## src/rtl/lsu_pkg.sv

```systemverilog
// Shared types for the load/store unit: access type decode, FSM state encoding
// and funct3 constants.
package lsu_pkg;

   typedef enum logic [7:0] {
      LS_B    = 8'h01,
      LS_H    = 8'h02,
      LS_W    = 8'h04,
      LS_D    = 8'h08,
      LS_BU   = 8'h10,
      LS_HU   = 8'h20,
      LS_WU   = 8'h40,
      LS_NONE = 8'h80
   } ls_type_e;

   typedef enum logic [1:0] {
      IDLE  = 2'd0,
      ISSUE = 2'd1,
      WAIT  = 2'd2,
      RESP  = 2'd3
   } lsu_state_e;

   localparam logic [2:0] F3_B  = 3'b000;
   localparam logic [2:0] F3_H  = 3'b001;
   localparam logic [2:0] F3_W  = 3'b010;
   localparam logic [2:0] F3_D  = 3'b011;
   localparam logic [2:0] F3_BU = 3'b100;
   localparam logic [2:0] F3_HU = 3'b101;
   localparam logic [2:0] F3_WU = 3'b110;

   function automatic logic [3:0] size_of(input ls_type_e t);
      case (t)
         LS_B, LS_BU: return 4'd1;
         LS_H, LS_HU: return 4'd2;
         LS_W, LS_WU: return 4'd4;
         LS_D:        return 4'd8;
         default:     return 4'd0;
      endcase
   endfunction

   function automatic logic type_signed(input ls_type_e t);
      return (t == LS_B) || (t == LS_H) || (t == LS_W);
   endfunction

   // Doubleword and unsigned-word accesses only exist on a 64-bit datapath.
   function automatic ls_type_e decode_f3(input logic [2:0] f3, input logic xlen64);
      case (f3)
         F3_B:    return LS_B;
         F3_H:    return LS_H;
         F3_W:    return LS_W;
         F3_D:    return xlen64 ? LS_D : LS_NONE;
         F3_BU:   return LS_BU;
         F3_HU:   return LS_HU;
         F3_WU:   return xlen64 ? LS_WU : LS_NONE;
         default: return LS_NONE;
      endcase
   endfunction

endpackage

```

## src/rtl/lsu_seq_if.sv

```systemverilog
// Data-memory bus between the load/store unit (master) and memory (slave):
// req/gnt address phase, rvalid response phase, one beat outstanding.
interface lsu_seq_if #(parameter int XLEN = 32);

   logic                  mem_req_o;
   logic                  mem_we_o;
   logic [XLEN-1:0]       mem_addr_o;
   logic [XLEN/8-1:0]     mem_be_o;
   logic [XLEN-1:0]       mem_wdata_o;
   logic                  mem_gnt_i;
   logic                  mem_rvalid_i;
   logic [XLEN-1:0]       mem_rdata_i;
   logic                  mem_err_i;

   modport master (
      output mem_req_o, mem_we_o, mem_addr_o, mem_be_o, mem_wdata_o,
      input  mem_gnt_i, mem_rvalid_i, mem_rdata_i, mem_err_i
   );

   modport slave (
      input  mem_req_o, mem_we_o, mem_addr_o, mem_be_o, mem_wdata_o,
      output mem_gnt_i, mem_rvalid_i, mem_rdata_i, mem_err_i
   );

endinterface

```

## src/rtl/lsu_align.sv

```systemverilog
// Lane steering for the load/store unit: byte enables and shifted write data per
// beat, and reassembly plus sign/zero extension of (possibly two-beat) load data.
module lsu_align
   import lsu_pkg::*;
#(
   parameter  int XLEN = 32,
   localparam int NB   = XLEN / 8,
   localparam int OW   = $clog2(NB)
) (
   input  ls_type_e          typ,
   input  logic [OW-1:0]     off,
   input  logic              beat,
   input  logic [XLEN-1:0]   wdata,
   output logic [NB-1:0]     be,
   output logic [XLEN-1:0]   wdata_sh,
   input  logic [XLEN-1:0]   rd0,
   input  logic [XLEN-1:0]   rd1,
   output logic [XLEN-1:0]   rdata
);

   logic [2*NB-1:0]          be_full;
   logic [2*XLEN-1:0]        wd_full;
   logic [XLEN-1:0]          rd_sh;
   logic signed [XLEN-1:0]   rd_sx;
   int                       ext_sh;

   always_comb begin
      // Lanes are laid out across a double word; the upper half belongs to beat 1.
      for (int i = 0; i < 2*NB; i++)
         be_full[i] = (i >= int'(off)) && (i < int'(off) + int'(size_of(typ)));
      wd_full  = {{XLEN{1'b0}}, wdata} << {off, 3'b000};
      be       = beat ? be_full[2*NB-1:NB] : be_full[NB-1:0];
      wdata_sh = beat ? wd_full[2*XLEN-1:XLEN] : wd_full[XLEN-1:0];

      rd_sh  = XLEN'({rd1, rd0} >> {off, 3'b000});
      ext_sh = XLEN - 8*int'(size_of(typ));
      if (ext_sh < 0)
         ext_sh = 0;
      rd_sx = $signed(rd_sh << ext_sh);
      if (type_signed(typ))
         rdata = rd_sx >>> ext_sh;
      else
         rdata = (rd_sh << ext_sh) >> ext_sh;
   end

endmodule

```

## src/rtl/lsu_seq.sv

```systemverilog
// Multi-cycle load/store sequencer: accepts one request, issues one or two aligned
// bus beats, assembles load data and returns a single response.
//
//   state | meaning
//   IDLE  | ready for a new request
//   ISSUE | mem_req_o held with stable addr/be/wdata until gnt
//   WAIT  | granted, waiting for the beat's rvalid
//   RESP  | one-cycle rsp_valid_o with data/err
module lsu_seq
   import lsu_pkg::*;
#(
   parameter int XLEN     = 32,
   parameter bit SPLIT_EN = 1'b1,
   parameter int MAX_WAIT = 255
) (
   input  logic              clk,
   input  logic              reset,
   input  logic              req_valid_i,
   output logic              req_ready_o,
   input  logic [2:0]        req_funct3_i,
   input  logic              req_store_i,
   input  logic [XLEN-1:0]   req_addr_i,
   input  logic [XLEN-1:0]   req_wdata_i,
   output logic              rsp_valid_o,
   output logic [XLEN-1:0]   rsp_rdata_o,
   output logic              rsp_err_o,
   lsu_seq_if.master         mem
);

   localparam int NB = XLEN / 8;
   localparam int OW = $clog2(NB);
   localparam int WW = (MAX_WAIT < 2) ? 1 : $clog2(MAX_WAIT + 1);
   localparam logic [WW-1:0] CNT_TC = WW'((MAX_WAIT == 0) ? 0 : MAX_WAIT - 1);

   localparam logic [1:0] ST_IDLE  = IDLE;
   localparam logic [1:0] ST_ISSUE = ISSUE;
   localparam logic [1:0] ST_WAIT  = WAIT;
   localparam logic [1:0] ST_RESP  = RESP;

   logic [1:0]        state;
   ls_type_e          typ_q;
   logic              store_q;
   logic [XLEN-1:0]   base_q;
   logic [OW-1:0]     off_q;
   logic [XLEN-1:0]   wdata_q;
   logic              beat_q;
   logic              split_q;
   logic              err_q;
   logic [XLEN-1:0]   rd0_q;
   logic [XLEN-1:0]   rd1_q;
   logic [WW-1:0]     cnt_q;

   ls_type_e          typ_d;
   logic [OW-1:0]     off_d;
   logic              cross_d;
   logic              timeout;
   logic              issuing;
   logic [NB-1:0]     al_be;
   logic [XLEN-1:0]   al_wdata;
   logic [XLEN-1:0]   al_rdata;

   assign typ_d   = decode_f3(req_funct3_i, XLEN == 64);
   assign off_d   = req_addr_i[OW-1:0];
   assign cross_d = (int'(off_d) + int'(size_of(typ_d))) > NB;
   assign timeout = (MAX_WAIT != 0) && (cnt_q == CNT_TC);

   always_ff @(posedge clk) begin
      if (reset) begin
         state   <= ST_IDLE;
         typ_q   <= LS_NONE;
         store_q <= 1'b0;
         base_q  <= '0;
         off_q   <= '0;
         wdata_q <= '0;
         beat_q  <= 1'b0;
         split_q <= 1'b0;
         err_q   <= 1'b0;
         rd0_q   <= '0;
         rd1_q   <= '0;
         cnt_q   <= '0;
      end else begin
         case (state)
            ST_IDLE: begin
               if (req_valid_i) begin
                  typ_q   <= typ_d;
                  store_q <= req_store_i;
                  base_q  <= {req_addr_i[XLEN-1:OW], {OW{1'b0}}};
                  off_q   <= off_d;
                  wdata_q <= req_wdata_i;
                  beat_q  <= 1'b0;
                  split_q <= cross_d;
                  rd0_q   <= '0;
                  rd1_q   <= '0;
                  cnt_q   <= '0;
                  // Rejected requests answer straight away without touching the bus.
                  if (typ_d == LS_NONE || (cross_d && !SPLIT_EN)) begin
                     err_q <= 1'b1;
                     state <= ST_RESP;
                  end else begin
                     err_q <= 1'b0;
                     state <= ST_ISSUE;
                  end
               end
            end
            ST_ISSUE: begin
               if (mem.mem_gnt_i) begin
                  cnt_q <= '0;
                  state <= ST_WAIT;
               end else if (timeout) begin
                  cnt_q <= '0;
                  err_q <= 1'b1;
                  state <= ST_RESP;
               end else begin
                  cnt_q <= cnt_q + 1'b1;
               end
            end
            ST_WAIT: begin
               if (mem.mem_rvalid_i) begin
                  cnt_q <= '0;
                  err_q <= err_q | mem.mem_err_i;
                  if (beat_q)
                     rd1_q <= mem.mem_rdata_i;
                  else
                     rd0_q <= mem.mem_rdata_i;
                  // Beat 1 is still issued after a beat-0 error so exactly one response results.
                  if (split_q && !beat_q) begin
                     beat_q <= 1'b1;
                     state  <= ST_ISSUE;
                  end else begin
                     state  <= ST_RESP;
                  end
               end else if (timeout) begin
                  cnt_q <= '0;
                  err_q <= 1'b1;
                  state <= ST_RESP;
               end else begin
                  cnt_q <= cnt_q + 1'b1;
               end
            end
            default: state <= ST_IDLE;
         endcase
      end
   end

   lsu_align #(.XLEN(XLEN)) u_align (
      .typ      (typ_q),
      .off      (off_q),
      .beat     (beat_q),
      .wdata    (wdata_q),
      .be       (al_be),
      .wdata_sh (al_wdata),
      .rd0      (rd0_q),
      .rd1      (rd1_q),
      .rdata    (al_rdata)
   );

   assign issuing         = (state == ST_ISSUE);
   assign mem.mem_req_o   = issuing;
   assign mem.mem_we_o    = issuing && store_q;
   assign mem.mem_addr_o  = !issuing ? '0 : (beat_q ? base_q + XLEN'(NB) : base_q);
   assign mem.mem_be_o    = issuing ? al_be : '0;
   assign mem.mem_wdata_o = issuing ? al_wdata : '0;

   assign req_ready_o = (state == ST_IDLE);
   assign rsp_valid_o = (state == ST_RESP);
   assign rsp_err_o   = (state == ST_RESP) && err_q;
   assign rsp_rdata_o = ((state == ST_RESP) && !err_q && !store_q) ? al_rdata : '0;

endmodule

```

## src/flat_wrapper.sv

```systemverilog
// flat-port wrapper written by rule: the top's interface ports become plain ports
module lsu_seq_flat import lsu_pkg::*;
#(
   parameter int XLEN     = 32,
   parameter bit SPLIT_EN = 1'b1,
   parameter int MAX_WAIT = 255
)
  (clk, reset, req_valid_i, req_ready_o, req_funct3_i, req_store_i, req_addr_i, req_wdata_i, rsp_valid_o, rsp_rdata_o, rsp_err_o, mem_mem_req_o, mem_mem_we_o, mem_mem_addr_o, mem_mem_be_o, mem_mem_wdata_o, mem_mem_gnt_i, mem_mem_rvalid_i, mem_mem_rdata_i, mem_mem_err_i);
  lsu_seq_if #(.XLEN(XLEN)) mem_i ();
  input  logic clk;
  input  logic reset;
  input  logic req_valid_i;
  output logic req_ready_o;
  input  logic [2:0] req_funct3_i;
  input  logic req_store_i;
  input  logic [XLEN-1:0] req_addr_i;
  input  logic [XLEN-1:0] req_wdata_i;
  output logic rsp_valid_o;
  output logic [XLEN-1:0] rsp_rdata_o;
  output logic rsp_err_o;
  output wire logic [$bits(mem_i.mem_req_o)-1:0] mem_mem_req_o;
  output wire logic [$bits(mem_i.mem_we_o)-1:0] mem_mem_we_o;
  output wire logic [$bits(mem_i.mem_addr_o)-1:0] mem_mem_addr_o;
  output wire logic [$bits(mem_i.mem_be_o)-1:0] mem_mem_be_o;
  output wire logic [$bits(mem_i.mem_wdata_o)-1:0] mem_mem_wdata_o;
  input wire logic [$bits(mem_i.mem_gnt_i)-1:0] mem_mem_gnt_i;
  input wire logic [$bits(mem_i.mem_rvalid_i)-1:0] mem_mem_rvalid_i;
  input wire logic [$bits(mem_i.mem_rdata_i)-1:0] mem_mem_rdata_i;
  input wire logic [$bits(mem_i.mem_err_i)-1:0] mem_mem_err_i;
  assign mem_mem_req_o = mem_i.mem_req_o;
  assign mem_mem_we_o = mem_i.mem_we_o;
  assign mem_mem_addr_o = mem_i.mem_addr_o;
  assign mem_mem_be_o = mem_i.mem_be_o;
  assign mem_mem_wdata_o = mem_i.mem_wdata_o;
  assign mem_i.mem_gnt_i = mem_mem_gnt_i;
  assign mem_i.mem_rvalid_i = mem_mem_rvalid_i;
  assign mem_i.mem_rdata_i = mem_mem_rdata_i;
  assign mem_i.mem_err_i = mem_mem_err_i;
  lsu_seq #(.XLEN(XLEN), .SPLIT_EN(SPLIT_EN), .MAX_WAIT(MAX_WAIT)) u_core (.clk(clk), .reset(reset), .req_valid_i(req_valid_i), .req_ready_o(req_ready_o), .req_funct3_i(req_funct3_i), .req_store_i(req_store_i), .req_addr_i(req_addr_i), .req_wdata_i(req_wdata_i), .rsp_valid_o(rsp_valid_o), .rsp_rdata_o(rsp_rdata_o), .rsp_err_o(rsp_err_o), .mem(mem_i));
endmodule
```

## config.mk

```make
export PLATFORM = asap7
export DESIGN_NAME = lsu_seq_flat
export DESIGN_NICKNAME = d
export VERILOG_FILES = /design/src/rtl/lsu_pkg.sv /design/src/rtl/lsu_seq_if.sv /design/src/rtl/lsu_align.sv /design/src/rtl/lsu_seq.sv /design/src/flat_wrapper.sv
export SDC_FILE = /design/constraint.sdc
export NUM_CORES = 1
export LEC_CHECK = 0
export ABC_AREA = 1
export BUFFER_PORTS_ARGS = -buffer_cell BUFx2_ASAP7_75t_R
export CAP_MARGIN = 5
export CORE_MARGIN = 0.75
export CORE_UTILIZATION = 40
export CORNER = TC
export DETAILED_ROUTE_END_ITERATION = 16
export PLACE_DENSITY = 0.7
export SLEW_MARGIN = 30
export SYNTH_ARGS = -nofsm -noshare
export SYNTH_HDL_FRONTEND = slang
export SYNTH_SLANG_ARGS = --single-unit
export TNS_END_PERCENT = 30
```

## constraint.sdc

```tcl
# times in ps, capacitances in fF
create_clock -name clk -period 320 [get_ports clk]
set_clock_uncertainty 10 [all_clocks]
set_input_delay 16 -clock clk [delete_from_list [all_inputs] [get_ports clk]]
set_output_delay 16 -clock clk [all_outputs]
set_load 3 [all_outputs]
```

## asap7_excerpts/config.mk

```make
# Some lines of asap7/config.mk
# A value set with ?= is a default, which the design's own settings replace.
export DONT_USE_CELLS          = *x1p*_ASAP7* *xp*_ASAP7*
export DONT_USE_CELLS          += SDF* ICG*
export IO_PLACER_H             ?= M4
export IO_PLACER_V             ?= M5
export MIN_ROUTING_LAYER       ?= M2
export MIN_CLK_ROUTING_LAYER   ?= M4
export MAX_ROUTING_LAYER       ?= M7
```

## asap7_excerpts/tech.lef

```lef
# Some lines of asap7/lef/asap7_tech_1x_201209.lef
LAYER M2
  TYPE ROUTING ;
  DIRECTION HORIZONTAL ;
  WIDTH 0.018 ;
  PITCH 0.045 0.036 ;
END M2
LAYER M3
  TYPE ROUTING ;
  DIRECTION VERTICAL ;
  PITCH 0.036 ;
  WIDTH 0.018 ;
END M3
LAYER M4
  TYPE ROUTING ;
  DIRECTION HORIZONTAL ;
  PITCH 0.048 ;
  WIDTH 0.024 ;
END M4
LAYER M5
  TYPE ROUTING ;
  DIRECTION VERTICAL ;
  PITCH 0.048 ;
  WIDTH 0.024 ;
END M5
LAYER M6
  TYPE ROUTING ;
  DIRECTION HORIZONTAL ;
  PITCH 0.064 ;
  WIDTH 0.032 ;
END M6
LAYER M7
  TYPE ROUTING ;
  DIRECTION VERTICAL ;
  PITCH 0.064 ;
  WIDTH 0.032 ;
  TYPE ROUTING ;
  DIRECTION VERTICAL ;
END M7
# Some lines of asap7/lef/asap7sc7p5t_28_R_1x_220121a.lef
SITE asap7sc7p5t
  CLASS CORE ;
  SIZE 0.054 BY 0.270 ;
END asap7sc7p5t
```

## asap7_excerpts/setRC.tcl

```tcl
# Some lines of asap7/setRC.tcl
# Resistance in kohm and capacitance in fF, per um of wire. Final timing uses extracted values instead.
set_layer_rc -layer M2 -resistance 4.62311E-02 -capacitance 1.84542E-01
set_layer_rc -layer M3 -resistance 3.63251E-02 -capacitance 1.53955E-01
set_layer_rc -layer M4 -resistance 2.03083E-02 -capacitance 1.89434E-01
set_layer_rc -layer M5 -resistance 1.93005E-02 -capacitance 1.71593E-01
set_layer_rc -layer M6 -resistance 1.18619E-02 -capacitance 1.76146E-01
set_layer_rc -layer M7 -resistance 1.25311E-02 -capacitance 1.47030E-01
set_wire_rc -signal -resistance 3.23151E-02 -capacitance 1.73323E-01
set_wire_rc -clock -resistance 5.13971E-02 -capacitance 1.44549E-01
```

## asap7_excerpts/cells.lib

```liberty
/* An excerpt, not the whole library; the values are those that the flow read. It holds, for a
   selection of cell families, the type with the most instances after synthesis of the first run. It
   also covers part of the worst setup path after layout of the first run. Delay tables are given
   for some arcs of that path, cut to the rows and columns near its slews and loads. Further tables
   are examples, with their first few index points only. Units and nominal conditions, the same in
   each file, are given once. Everything else is left out. */
/* asap7/lib/NLDM/asap7sc7p5t_AO_RVT_TT_nldm_211120.lib.gz */
library (asap7sc7p5t_AO_RVT_TT_nldm_211120) {
  delay_model : table_lookup;
  capacitive_load_unit (1,ff);
  leakage_power_unit : "1pW";
  time_unit : "1ps";
  voltage_unit : "1V";
  nom_temperature : 25;
  nom_voltage : 0.7;
  operating_conditions (PVT_0P7V_25C) {
    process : 1;
    temperature : 25;
    voltage : 0.7;
  }
  lu_table_template (delay_template_7x7_x1) {
    variable_1 : input_net_transition;
    variable_2 : total_output_net_capacitance;
  }
  cell (AOI21x1_ASAP7_75t_R) {
    area : 0.11664;
    pin (Y) {
      direction : output;
      function : "(!A1 * !B) + (!A2 * !B)";
      timing () {
        related_pin : "A1";
        timing_sense : negative_unate;
        timing_type : combinational;
        cell_rise (delay_template_7x7_x1) {
          index_1 ("20, 40, 80");
          index_2 ("2.88, 5.76");
          values ( \
            "22.2574, 33.635", \
            "27.066, 38.7575", \
            "34.1031, 48.176" \
          );
        }
      }
    }
    pin (A1) {
      direction : input;
      capacitance : 1.11252;
    }
    pin (A2) {
      direction : input;
      capacitance : 0.963289;
    }
    pin (B) {
      direction : input;
      capacitance : 1.13437;
    }
  }
}
/* asap7/lib/NLDM/asap7sc7p5t_INVBUF_RVT_TT_nldm_220122.lib.gz */
library (asap7sc7p5t_INVBUF_RVT_TT_nldm_211120) {
  lu_table_template (delay_template_7x7_x1) {
    variable_1 : input_net_transition;
    variable_2 : total_output_net_capacitance;
  }
  cell (BUFx6f_ASAP7_75t_R) {
    area : 0.1458;
    pin (Y) {
      direction : output;
      function : "A";
      timing () {
        related_pin : "A";
        timing_sense : positive_unate;
        timing_type : combinational;
        cell_fall (delay_template_7x7_x1) {
          index_1 ("20, 40, 80");
          index_2 ("2.88, 5.76, 11.52");
          values ( \
            "21.2604, 23.4789, 27.2467", \
            "27.2737, 29.6023, 33.501", \
            "35.5785, 38.1133, 42.1747" \
          );
        }
      }
    }
    pin (A) {
      direction : input;
      capacitance : 1.20287;
    }
  }
}
/* asap7/lib/NLDM/asap7sc7p5t_OA_RVT_TT_nldm_211120.lib.gz */
library (asap7sc7p5t_OA_RVT_TT_nldm_211120) {
  power_lut_template (power_template_7x7_x1) {
    variable_1 : input_transition_time;
    variable_2 : total_output_net_capacitance;
  }
  cell (OA21x2_ASAP7_75t_R) {
    area : 0.10206;
    leakage_power () {
      value : 177.822;
    }
    pin (Y) {
      direction : output;
      function : "(A1 * B) + (A2 * B)";
      internal_power () {
        related_pin : "B";
        when : "(!A1 * A2)";
        rise_power (power_template_7x7_x1) {
          index_1 ("5, 10");
          index_2 ("1.44, 2.88, 5.76");
          values ( \
            "0.171632, 0.179926, 0.188341", \
            "0.167973, 0.176017, 0.184647" \
          );
        }
      }
    }
    pin (A1) {
      direction : input;
      capacitance : 0.554684;
    }
    pin (A2) {
      direction : input;
      capacitance : 0.584891;
    }
    pin (B) {
      direction : input;
      capacitance : 0.572654;
    }
  }
}
/* asap7/lib/NLDM/asap7sc7p5t_SEQ_RVT_TT_nldm_220123.lib */
library (asap7sc7p5t_SEQ_RVT_TT_nldm_220123) {
  power_lut_template (passive_power_template_7x1) {
    variable_1 : input_transition_time;
  }
  cell (DFFHQNx1_ASAP7_75t_R) {
    area : 0.2916;
    leakage_power () {
      value : 229.737;
    }
    pin (QN) {
      direction : output;
      function : "IQN";
    }
    pin (CLK) {
      direction : input;
      capacitance : 0.474736;
      internal_power () {
        when : "(!D * !QN)";
        fall_power (passive_power_template_7x1) {
          index_1 ("5, 10");
          values ( \
            "0.573837, 0.570405" \
          );
        }
      }
    }
    pin (D) {
      direction : input;
      capacitance : 0.558822;
    }
    ff (IQN,IQNN) {
      clocked_on : "CLK";
      next_state : "!D";
    }
  }
}
/* asap7/lib/NLDM/asap7sc7p5t_SIMPLE_RVT_TT_nldm_211120.lib.gz */
library (asap7sc7p5t_SIMPLE_RVT_TT_nldm_211120) {
  lu_table_template (delay_template_7x7_x1) {
    variable_1 : input_net_transition;
    variable_2 : total_output_net_capacitance;
  }
  cell (NAND2x1_ASAP7_75t_R) {
    area : 0.08748;
    leakage_power () {
      value : 91.2355;
    }
    pin (Y) {
      direction : output;
      function : "(!A) + (!B)";
    }
    pin (A) {
      direction : input;
      capacitance : 0.990183;
    }
    pin (B) {
      direction : input;
      capacitance : 0.990331;
    }
  }
  cell (NAND2x2_ASAP7_75t_R) {
    area : 0.1458;
    pin (Y) {
      direction : output;
      function : "(!A) + (!B)";
      timing () {
        related_pin : "A";
        timing_sense : negative_unate;
        timing_type : combinational;
        cell_fall (delay_template_7x7_x1) {
          index_1 ("10, 20, 40");
          index_2 ("1.44, 2.88, 5.76, 11.52");
          values ( \
            "8.75903, 10.8969, 15.0795, 23.3684", \
            "10.524, 13.0343, 17.5274, 25.8367", \
            "13.0704, 16.1821, 21.4643, 30.6183" \
          );
        }
      }
    }
    pin (A) {
      direction : input;
      capacitance : 1.92205;
    }
    pin (B) {
      direction : input;
      capacitance : 2.03952;
    }
  }
  cell (NOR2x1_ASAP7_75t_R) {
    area : 0.08748;
    pin (Y) {
      direction : output;
      function : "(!A * !B)";
      timing () {
        related_pin : "B";
        timing_sense : negative_unate;
        timing_type : combinational;
        cell_rise (delay_template_7x7_x1) {
          index_1 ("10, 20, 40");
          index_2 ("1.44, 2.88, 5.76, 11.52");
          values ( \
            "12.7294, 18.3724, 29.6078, 52.0548", \
            "15.8252, 21.623, 32.8967, 55.2697", \
            "20.4139, 27.8606, 39.4473, 61.8779" \
          );
        }
      }
    }
    pin (A) {
      direction : input;
      capacitance : 1.00136;
    }
    pin (B) {
      direction : input;
      capacitance : 1.01718;
    }
  }
}
```

# Use of the excerpt's cells after synthesis of the first run
# synth_cells_by_type
cell_type	n	total_area_um2
OA21x2	162	16.534
NAND2x1	142	12.422
DFFHQNx1	140	40.824
NOR2x1	136	11.897
AOI21x1	72	8.398
NAND2x2	5	0.729
BUFx6f	2	0.292
other types (27)	638	55.900
all cells	1297	146.996

# Worst setup path after layout of the first run, arc by arc
# Loads are pin plus wire capacitance. Wire resistance can move a delay away from a plain table lookup.
# layout_path_start
path_kind	register to output
launch_clock_arrival_ps	83.9
# layout_path_arcs
cell_type	pins	edge_in_out	input_wire_delay_ps	input_transition_ps	fanout	load_fF	cell_delay_ps	t_out_ps
DFFHQNx3	CLK -> QN	rise -> fall	0.0	15.6	3	4.42	78.2	162.1
BUFx6f	A -> Y	fall -> fall	0.4	36.8	6	9.99	30.3	192.8
BUFx6f	A -> Y	fall -> fall	2.7	20.4	1	2.19	20.8	216.2
NOR2x2	A -> Y	fall -> rise	0.2	7.3	1	1.20	9.6	226.1
NOR2x1	B -> Y	rise -> fall	0.1	19.6	1	1.05	13.0	239.1
NOR2x1	B -> Y	fall -> rise	0.0	15.7	2	3.19	21.2	260.4
NAND2x2	A -> Y	rise -> fall	0.6	33.3	3	3.80	16.6	277.6
AOI21x1	A1 -> Y	fall -> rise	0.4	21.6	3	2.95	22.8	300.8
BUFx6f	A -> Y	rise -> rise	0.2	33.6	6	6.64	26.1	327.0
NOR2x1	A -> Y	rise -> fall	0.5	15.0	1	1.03	13.2	340.7
NOR2x1	A -> Y	fall -> rise	0.0	13.5	1	0.75	12.0	352.7
BUFx3	A -> Y	rise -> rise	0.1	18.0	1	3.20	22.5	375.3
# layout_path_end
arrival_ps	375.6
required_time_ps	294.0
path_slack_ps	-81.6

==> results.json, run 1 <==
{
  "status": "finished with violations",
  "failed_checks": "setup timing",
  "fmax_mhz": 2490,
  "grt_setup_unrepaired": "true",
  "r2r_cells": 7,
  "ant_nets": 0,
  "tightest_slew_ps": 173,
  "die_h_um": 20.7,
  "synth_cell_types": 34,
  "cp_cell_sequence": "BUFx6f > BUFx6f > NOR2x2 > NOR2x1 > NOR2x1 > NAND2x2 > AOI21x1 > BUFx6f > NOR2x1 > NOR2x1 > BUFx3",
  "die_width_um": 20.7,
  "critPathMaxStageDelay_ps": 78,
  "fin_hold_ws_ps": 4.17,
  "cp-start-kind": "register",
  "path_max_fanout": 6,
  "fin_ws_ps": -81.6,
  "clk_pin_slew_ps": 16,
  "crit_top_cell": "NOR2x1",
  "drc": 0,
  "grt_pass1_wl_um": 6330,
  "pin_count": 211,
  "post_synth.cell_area_avg_um2": 0.113,
  "cts_tree": "built",
  "clock-sinks": 140,
  "setup_viol": 101,
  "critical_path.endpoint_type": "primary output",
  "wire_per_inst_um": 2.02,
  "clk_latency_ps": 86,
  "drv_cap": 0,
  "start_util": 0.407,
  "critical_path_required_ps": 294,
  "nets": 2026,
  "gr-total-overflow": 0,
  "syn-instance-count": 1297,
  "drt-initial-drc-count": 206,
  "vias": 14100,
  "final-max-slew-violation-count": 0,
  "async_flop_share": 0,
  "power_density_mw_per_mm2": 10200,
  "dieArea_um2": 427,
  "n_antenna_cell": 0,
  "hpwlAfterDp_um": 2830,
  "row_count": 70,
  "cts_buffers": 17,
  "dpl_cell_area_um2": 167,
  "placeableCoreArea_um2": 361,
  "period_share": 1.25,
  "grt_start_max_net_pins": 96,
  "first_pass_iters": 4,
  "fin_crit_ps": 402,
  "rrSetupSlack_ps": -6,
  "peakVddDrop_v": 0.00439,
  "htree_levels": 4,
  "hp-class": "input port to register",
  "grt_pass1_vias": 13100,
  "crit_arrival_ps": 376,
  "cts_max_path_buffers": 2,
  "viasPerCell": 6.81,
  "yosys_warnings": 1,
  "io_buffers": 208,
  "wl_um": 4190,
  "cp_slowest_cell": "DFFHQNx3",
  "drive_gt1_frac": 0.562,
  "final_area_um2": 210,
  "grt_use_total": 0.113,
  "syn_to_final_growth_pct": 42.9,
  "gp_congestion": 0.587,
  "ys_seq_area_frac": 0.278,
  "hold_depth": 5,
  "ys.flop_type": "DFFHQNx1",
  "hold_violations": 0,
  "worstSetupPathType": "register to primary output",
  "cts_root_buf": "BUFx4",
  "leakage_uw": 0.213,
  "netlist_area_um2": 147,
  "slew_headroom": 0.458,
  "fillers": 1784,
  "ys_ff_latch": 140
}
## cell usage after synthesis, types with 2 or more instances
cell	n	share of area
AND2x2	64	0.038
AND3x1	71	0.042
AND4x1	4	0.0028
AO21x1	115	0.068
AO22x1	2	0.0018
AO32x1	5	0.0040
AOI211x1	13	0.015
AOI21x1	72	0.057
BUFx2	84	0.042
BUFx3	7	0.0042
BUFx6f	2	0.0020
DFFHQNx1	140	0.28
INVx1	108	0.032
INVx2	7	0.0028
NAND2x1	142	0.085
NAND2x2	5	0.0050
NAND3x1	8	0.0087
NOR2x1	136	0.081
NOR2x2	5	0.0050
NOR3x1	6	0.0065
OA211x2	55	0.044
OA21x2	162	0.11
OAI21x1	41	0.033
OAI22x1	3	0.0030
OR2x2	4	0.0024
OR3x1	25	0.015
OR4x1	2	0.0014
XOR2x2	3	0.0033
## area by class of cell
cell class	instances	area, um^2	area share
multi-input cells	947	96.2	0.458
repair buffers	695	57.0	0.271
flip-flops and latches	140	40.9	0.195
inverters	116	5.57	0.0265
clock buffers	25	5.44	0.0259
well taps	140	4.08	0.0194
clock inverters	7	0.889	0.00423
tie cells	2	0.0875	0.000416
## cell families (layout without fill, tap and decap cells)
family	count (synthesis)	after routing	share of synthesized area
other	1	2	0.000298
and+or+nand+nor	473	474	0.294
xor gates and xnor gates	3	3	0.00327
AOI/OAI and AO/OA	469	469	0.339
DFF	140	140	0.278
buffers and inverters	210	843	0.0841
adders and majority gates	1	1	0.00139
## stage by stage
step                       util  total power (uW)  worst slack, ps  std cells  TNS [ps]
after detailed placement  0.463              1400            -12.0       1627     -20.0
after CTS                 0.560              2110            -84.7       2010     -5883
after floorplan               -              1270            -5.18       1298     -6.21
final                     0.582              2140            -81.6       2072     -5936
after global routing      0.582              2200            -97.1       2072     -7314
after global placement    0.463              1400            -7.80       1627     -11.6
## placed cells by master, fill, tap and decap left out, types with 3 or more instances in the layout
master,instances
BUFx2,529
OA21x2,162
DFFHQNx1,136
NAND2x1,129
NOR2x1,126
AO21x1,114
BUFx3,113
INVx1,92
AOI21x1,72
AND3x1,68
AND2x2,56
OA211x2,55
OAI21x1,41
BUFx6f,39
OR3x1,25
BUFx10,21
NAND2x2,18
INVx2,16
NOR2x2,16
AOI211x1,13
INVx3,8
AND2x4,8
NAND3x1,6
NOR3x1,6
BUFx4f,6
AO32x1,5
BUFx12f,5
AND4x1,4
OR2x2,4
XOR2x2,3
OAI22x1,3
BUFx24,3
INVx5,3
DFFHQNx2,3
## metal layers
metal,vias to the layer above,wire [um],track usage
M1,5606,-,-
M2,7458,1670,0.273
M3,857,2010,0.224
M4,179,345,0.0236
M5,2,160,0.0305
M6,0,0,0
M7,-,0,0
## registers in the layout, summed over array words and instances, names as in the netlist
signal / flops
u_core.off_q: 2
u_core.base_q: 30
u_core.wdata_q: 32
u_core.split_q: 1
u_core.typ_q: 6
u_core.rd1_q: 24
u_core.cnt_q: 8
u_core.beat_q: 1
u_core.rd0_q: 32
u_core.err_q: 1
u_core.state: 2
u_core.store_q: 1
## final timing paths
check | start | end
hold reg to reg | u_core.rd1_q[17]$_SDFFE_PP0P_ | u_core.rd1_q[17]$_SDFFE_PP0P_
hold / removal | mem_mem_rdata_i[19] | u_core.rd0_q[19]$_SDFFE_PP0P_
setup reg to reg | u_core.state[0]$_SDFFE_PP0P_ | u_core.store_q$_SDFFE_PP0P_
setup / recovery | u_core.off_q[0]$_SDFFE_PP0P_ | rsp_rdata_o[16]
## timing repair
action | in CTS | in global routing
setup buffers | 12 | 16
gates resized for setup | 85 | 80
cloned | 3 | 2
endpoints found under the setup margin | 99 | 172
hold buffers | 336 | 44
hold endpoints to repair | 134 | 44
pin swaps | 35 | 43
## critical path: cells and delay by family (launching register included)
family | cells | cell delay [ps]
and+or+nand+nor | 6 | 86
DFF | 1 | 78
AOI/OAI and AO/OA | 1 | 23
buffers and inverters | 4 | 100
## report_power, final
group | switching [uW] | leakage, uW | internal, uW
Clock | 230 | 0.00904 | 367
Combinational | 426 | 0.172 | 427
Sequential | 69.5 | 0.0318 | 622
No activity file was read; power rests on OpenSTA's default activity.
==> inputs of run 2 (changes only) <==
--- a/config.mk
+++ b/config.mk
@@ -6,13 +6,13 @@
 export NUM_CORES = 1
 export LEC_CHECK = 0
 export ABC_AREA = 1
-export BUFFER_PORTS_ARGS = -buffer_cell BUFx2_ASAP7_75t_R
 export CAP_MARGIN = 5
 export CORE_MARGIN = 0.75
 export CORE_UTILIZATION = 40
 export CORNER = TC
 export DETAILED_ROUTE_END_ITERATION = 16
-export PLACE_DENSITY = 0.7
+export DONT_BUFFER_PORTS = 1
+export PLACE_DENSITY = 0.65
 export SLEW_MARGIN = 30
 export SYNTH_ARGS = -nofsm -noshare
 export SYNTH_HDL_FRONTEND = slang
==> run 2 against run 1 <==
  * The run still ends with setup timing unresolved
  * Sequential cell count did not move
  * Clock power fell by 6.4%
  * Global-route usage fell by 0.25 points
  * Maximum frequency rose by 0.94%
  * Critical path depth fell by 2
  * Non-clock buffer count fell by 87
  * Combinational power rose by 2%
  * First-iteration DRC count fell by 16%
  * Die area did not move
  * Utilization fell by 1.8 points
  * Critical endpoint is now mem_mem_be_o[0]
==> results.json, run 2 (synthesis gave the netlist of run 1 again) <==
{
  "final_common_cell": "BUFx2",
  "cts_root_buf": "BUFx4",
  "cp_cell_sequence": "NAND2x2 > NOR2x2 > NAND2x2 > NAND2x2 > FAx1 > BUFx3 > NAND2x1 > OAI21x1 > AOI21x1",
  "nets": 1939,
  "grt_use_total": 0.111,
  "worstSetupPathType": "register to primary output",
  "first_pass_iters": 4,
  "p_comb_frac": 0.410,
  "htree_levels": 4,
  "die_h_um": 20.7,
  "critPathBufInv": 1,
  "fmax_mhz": 2510,
  "critPathMaxStageDelay_ps": 66,
  "io_buffers": 0,
  "cts_tree": "built",
  "hpwlAfterDp_um": 2780,
  "cts_max_path_buffers": 2,
  "clock-sinks": 140,
  "busiest_layer": "M2",
  "wire_per_inst_um": 2.23,
  "placedCellCount": 1403,
  "hold_violations": 0,
  "grt_pass1_vias": 11800,
  "use_m3": 0.208,
  "dpl_cell_area_um2": 150,
  "slew_headroom": 0.566,
  "cp_top_family": "simple AND/OR/NAND/NOR gates",
  "grt_setup_unrepaired": "true",
  "switching_share": 0.351,
  "clk_pin_slew_ps": 19,
  "critical_path_required_ps": 294,
  "internal-power_uw": 1380,
  "clkPwrFrac": 0.263,
  "n_antenna_cell": 0,
  "leakage_uw": 0.198,
  "wl_um": 4430,
  "clk_latency_ps": 90,
  "hp-class": "input port to register",
  "viasPerCell": 7.05,
  "pin_count": 211,
  "drc": 0,
  "failed_checks": "setup timing",
  "placeableCoreArea_um2": 361,
  "crit_arrival_ps": 372,
  "cp_slowest_cell": "DFFHQNx1",
  "syn_to_final_growth_pct": 38.5,
  "grtUsagem2": 0.264,
  "period_share": 1.24,
  "cp-start-kind": "register",
  "grt_use_m4": 0.0401,
  "vias": 14000,
  "start_util": 0.407,
  "fin_crit_ps": 398,
  "crit_top_cell": "NAND2x2",
  "grt_start_max_net_pins": 96,
  "fillers": 1749,
  "top_regs": "u_core.rd0_q (32), u_core.wdata_q (32), u_core.base_q (30)",
  "row_count": 70,
  "peakVddDrop_v": 0.00460,
  "die_width_um": 20.7,
  "fin_cells": 1985,
  "setup_viol": 99,
  "cts_buffers": 17,
  "final_area_um2": 204,
  "mostFrequentLayoutCells": "BUFx2 (496), OA21x2 (162), DFFHQNx1 (136)",
  "grt_pass1_wl_um": 6080,
  "tightest_slew_ps": 139,
  "finalPower_uw": 2120,
  "final-max-slew-violation-count": 0,
  "gr-total-overflow": 0,
  "power_frac_seq": 0.327,
  "power_density_mw_per_mm2": 10400,
  "path_max_fanout": 5,
  "seq_area_um2": 40.9,
  "critical_path.endpoint_type": "primary output",
  "status": "finished with violations",
  "fin_ws_ps": -77.8,
  "dieArea_um2": 427,
  "multiInputGateArea_um2": 97.8,
  "drt-initial-drc-count": 173,
  "gp_congestion": 0.607,
  "p_switching_uw": 745,
  "drive_gt1_frac": 0.551,
  "drv_cap": 0,
  "finalSetupTns_ps": -5301,
  "ant_nets": 0
}
[run 2: final timing paths]
path / depth (start not counted) / slack (ps) / end / from
worst max-delay path: 9 / -78 / mem_mem_be_o[0] / u_core.typ_q[2]$_SDFFE_PP0P_
worst min-delay path: 6 / 3 / u_core.rd0_q[30]$_SDFFE_PP0P_ / mem_mem_rdata_i[30]
worst max register to register: 8 / 0.8 / u_core.store_q$_SDFFE_PP0P_ / u_core.state[1]$_SDFFE_PP0P_
worst min register to register: 1 / 49 / u_core.rd1_q[17]$_SDFFE_PP0P_ / u_core.rd1_q[17]$_SDFFE_PP0P_
[run 2: power groups by stage]
stage	sequential [uW]	clock [uW]	combinational (uW)
floorplan	691	0	577
global placement	705	0	632
CTS	689	560	764
global route	695	575	904
finish	693	559	871
detailed placement	706	0	636
[run 2: layout make-up]
| class | count | area share |
|---|---|---|
| timing repair buffer | 608 | 0.242 |
| inverter | 116 | 0.0274 |
| tap | 140 | 0.0200 |
| clock inverter | 9 | 0.00516 |
| sequential | 140 | 0.201 |
| clock buffer | 23 | 0.0233 |
| tie | 2 | 0.000430 |
| multi-input combinational | 947 | 0.480 |
[run 2: tightest hold or removal path: stages]
cell	delay (ps)
BUFx2	15
BUFx2	17
BUFx2	17
AO21x1	19
BUFx2	17
AND3x1	14
[run 2: metrics by stage]
stage                     utilization  hold WS, ps  setup WS (ps)
after detailed placement        0.416         14.8          -12.5
after CTS                       0.507        -45.6          -76.2
after floorplan                     -         16.8          -5.18
after global routing            0.564         1.23          -92.1
after global placement          0.416         14.8          -4.64
final                           0.564         2.96          -77.8
[run 2: metal layers]
layer	vias up	part of all wire	wire (um)
M3	910	0.48	2130
M4	182	0.10	453
M5	0	0.037	164
M6	0	0	0
M1	5431	-	-
M2	7470	0.38	1680
M7	-	0	0
[run 2: timing repair]
action                     in CTS  in global routing
setup endpoints to repair     100                130
pin swaps                      24                 54
gates resized for setup        72                 71
hold buffers                  294                201
cloned                          8                  1
hold endpoints to repair      140                 79
setup buffers                  17                 30
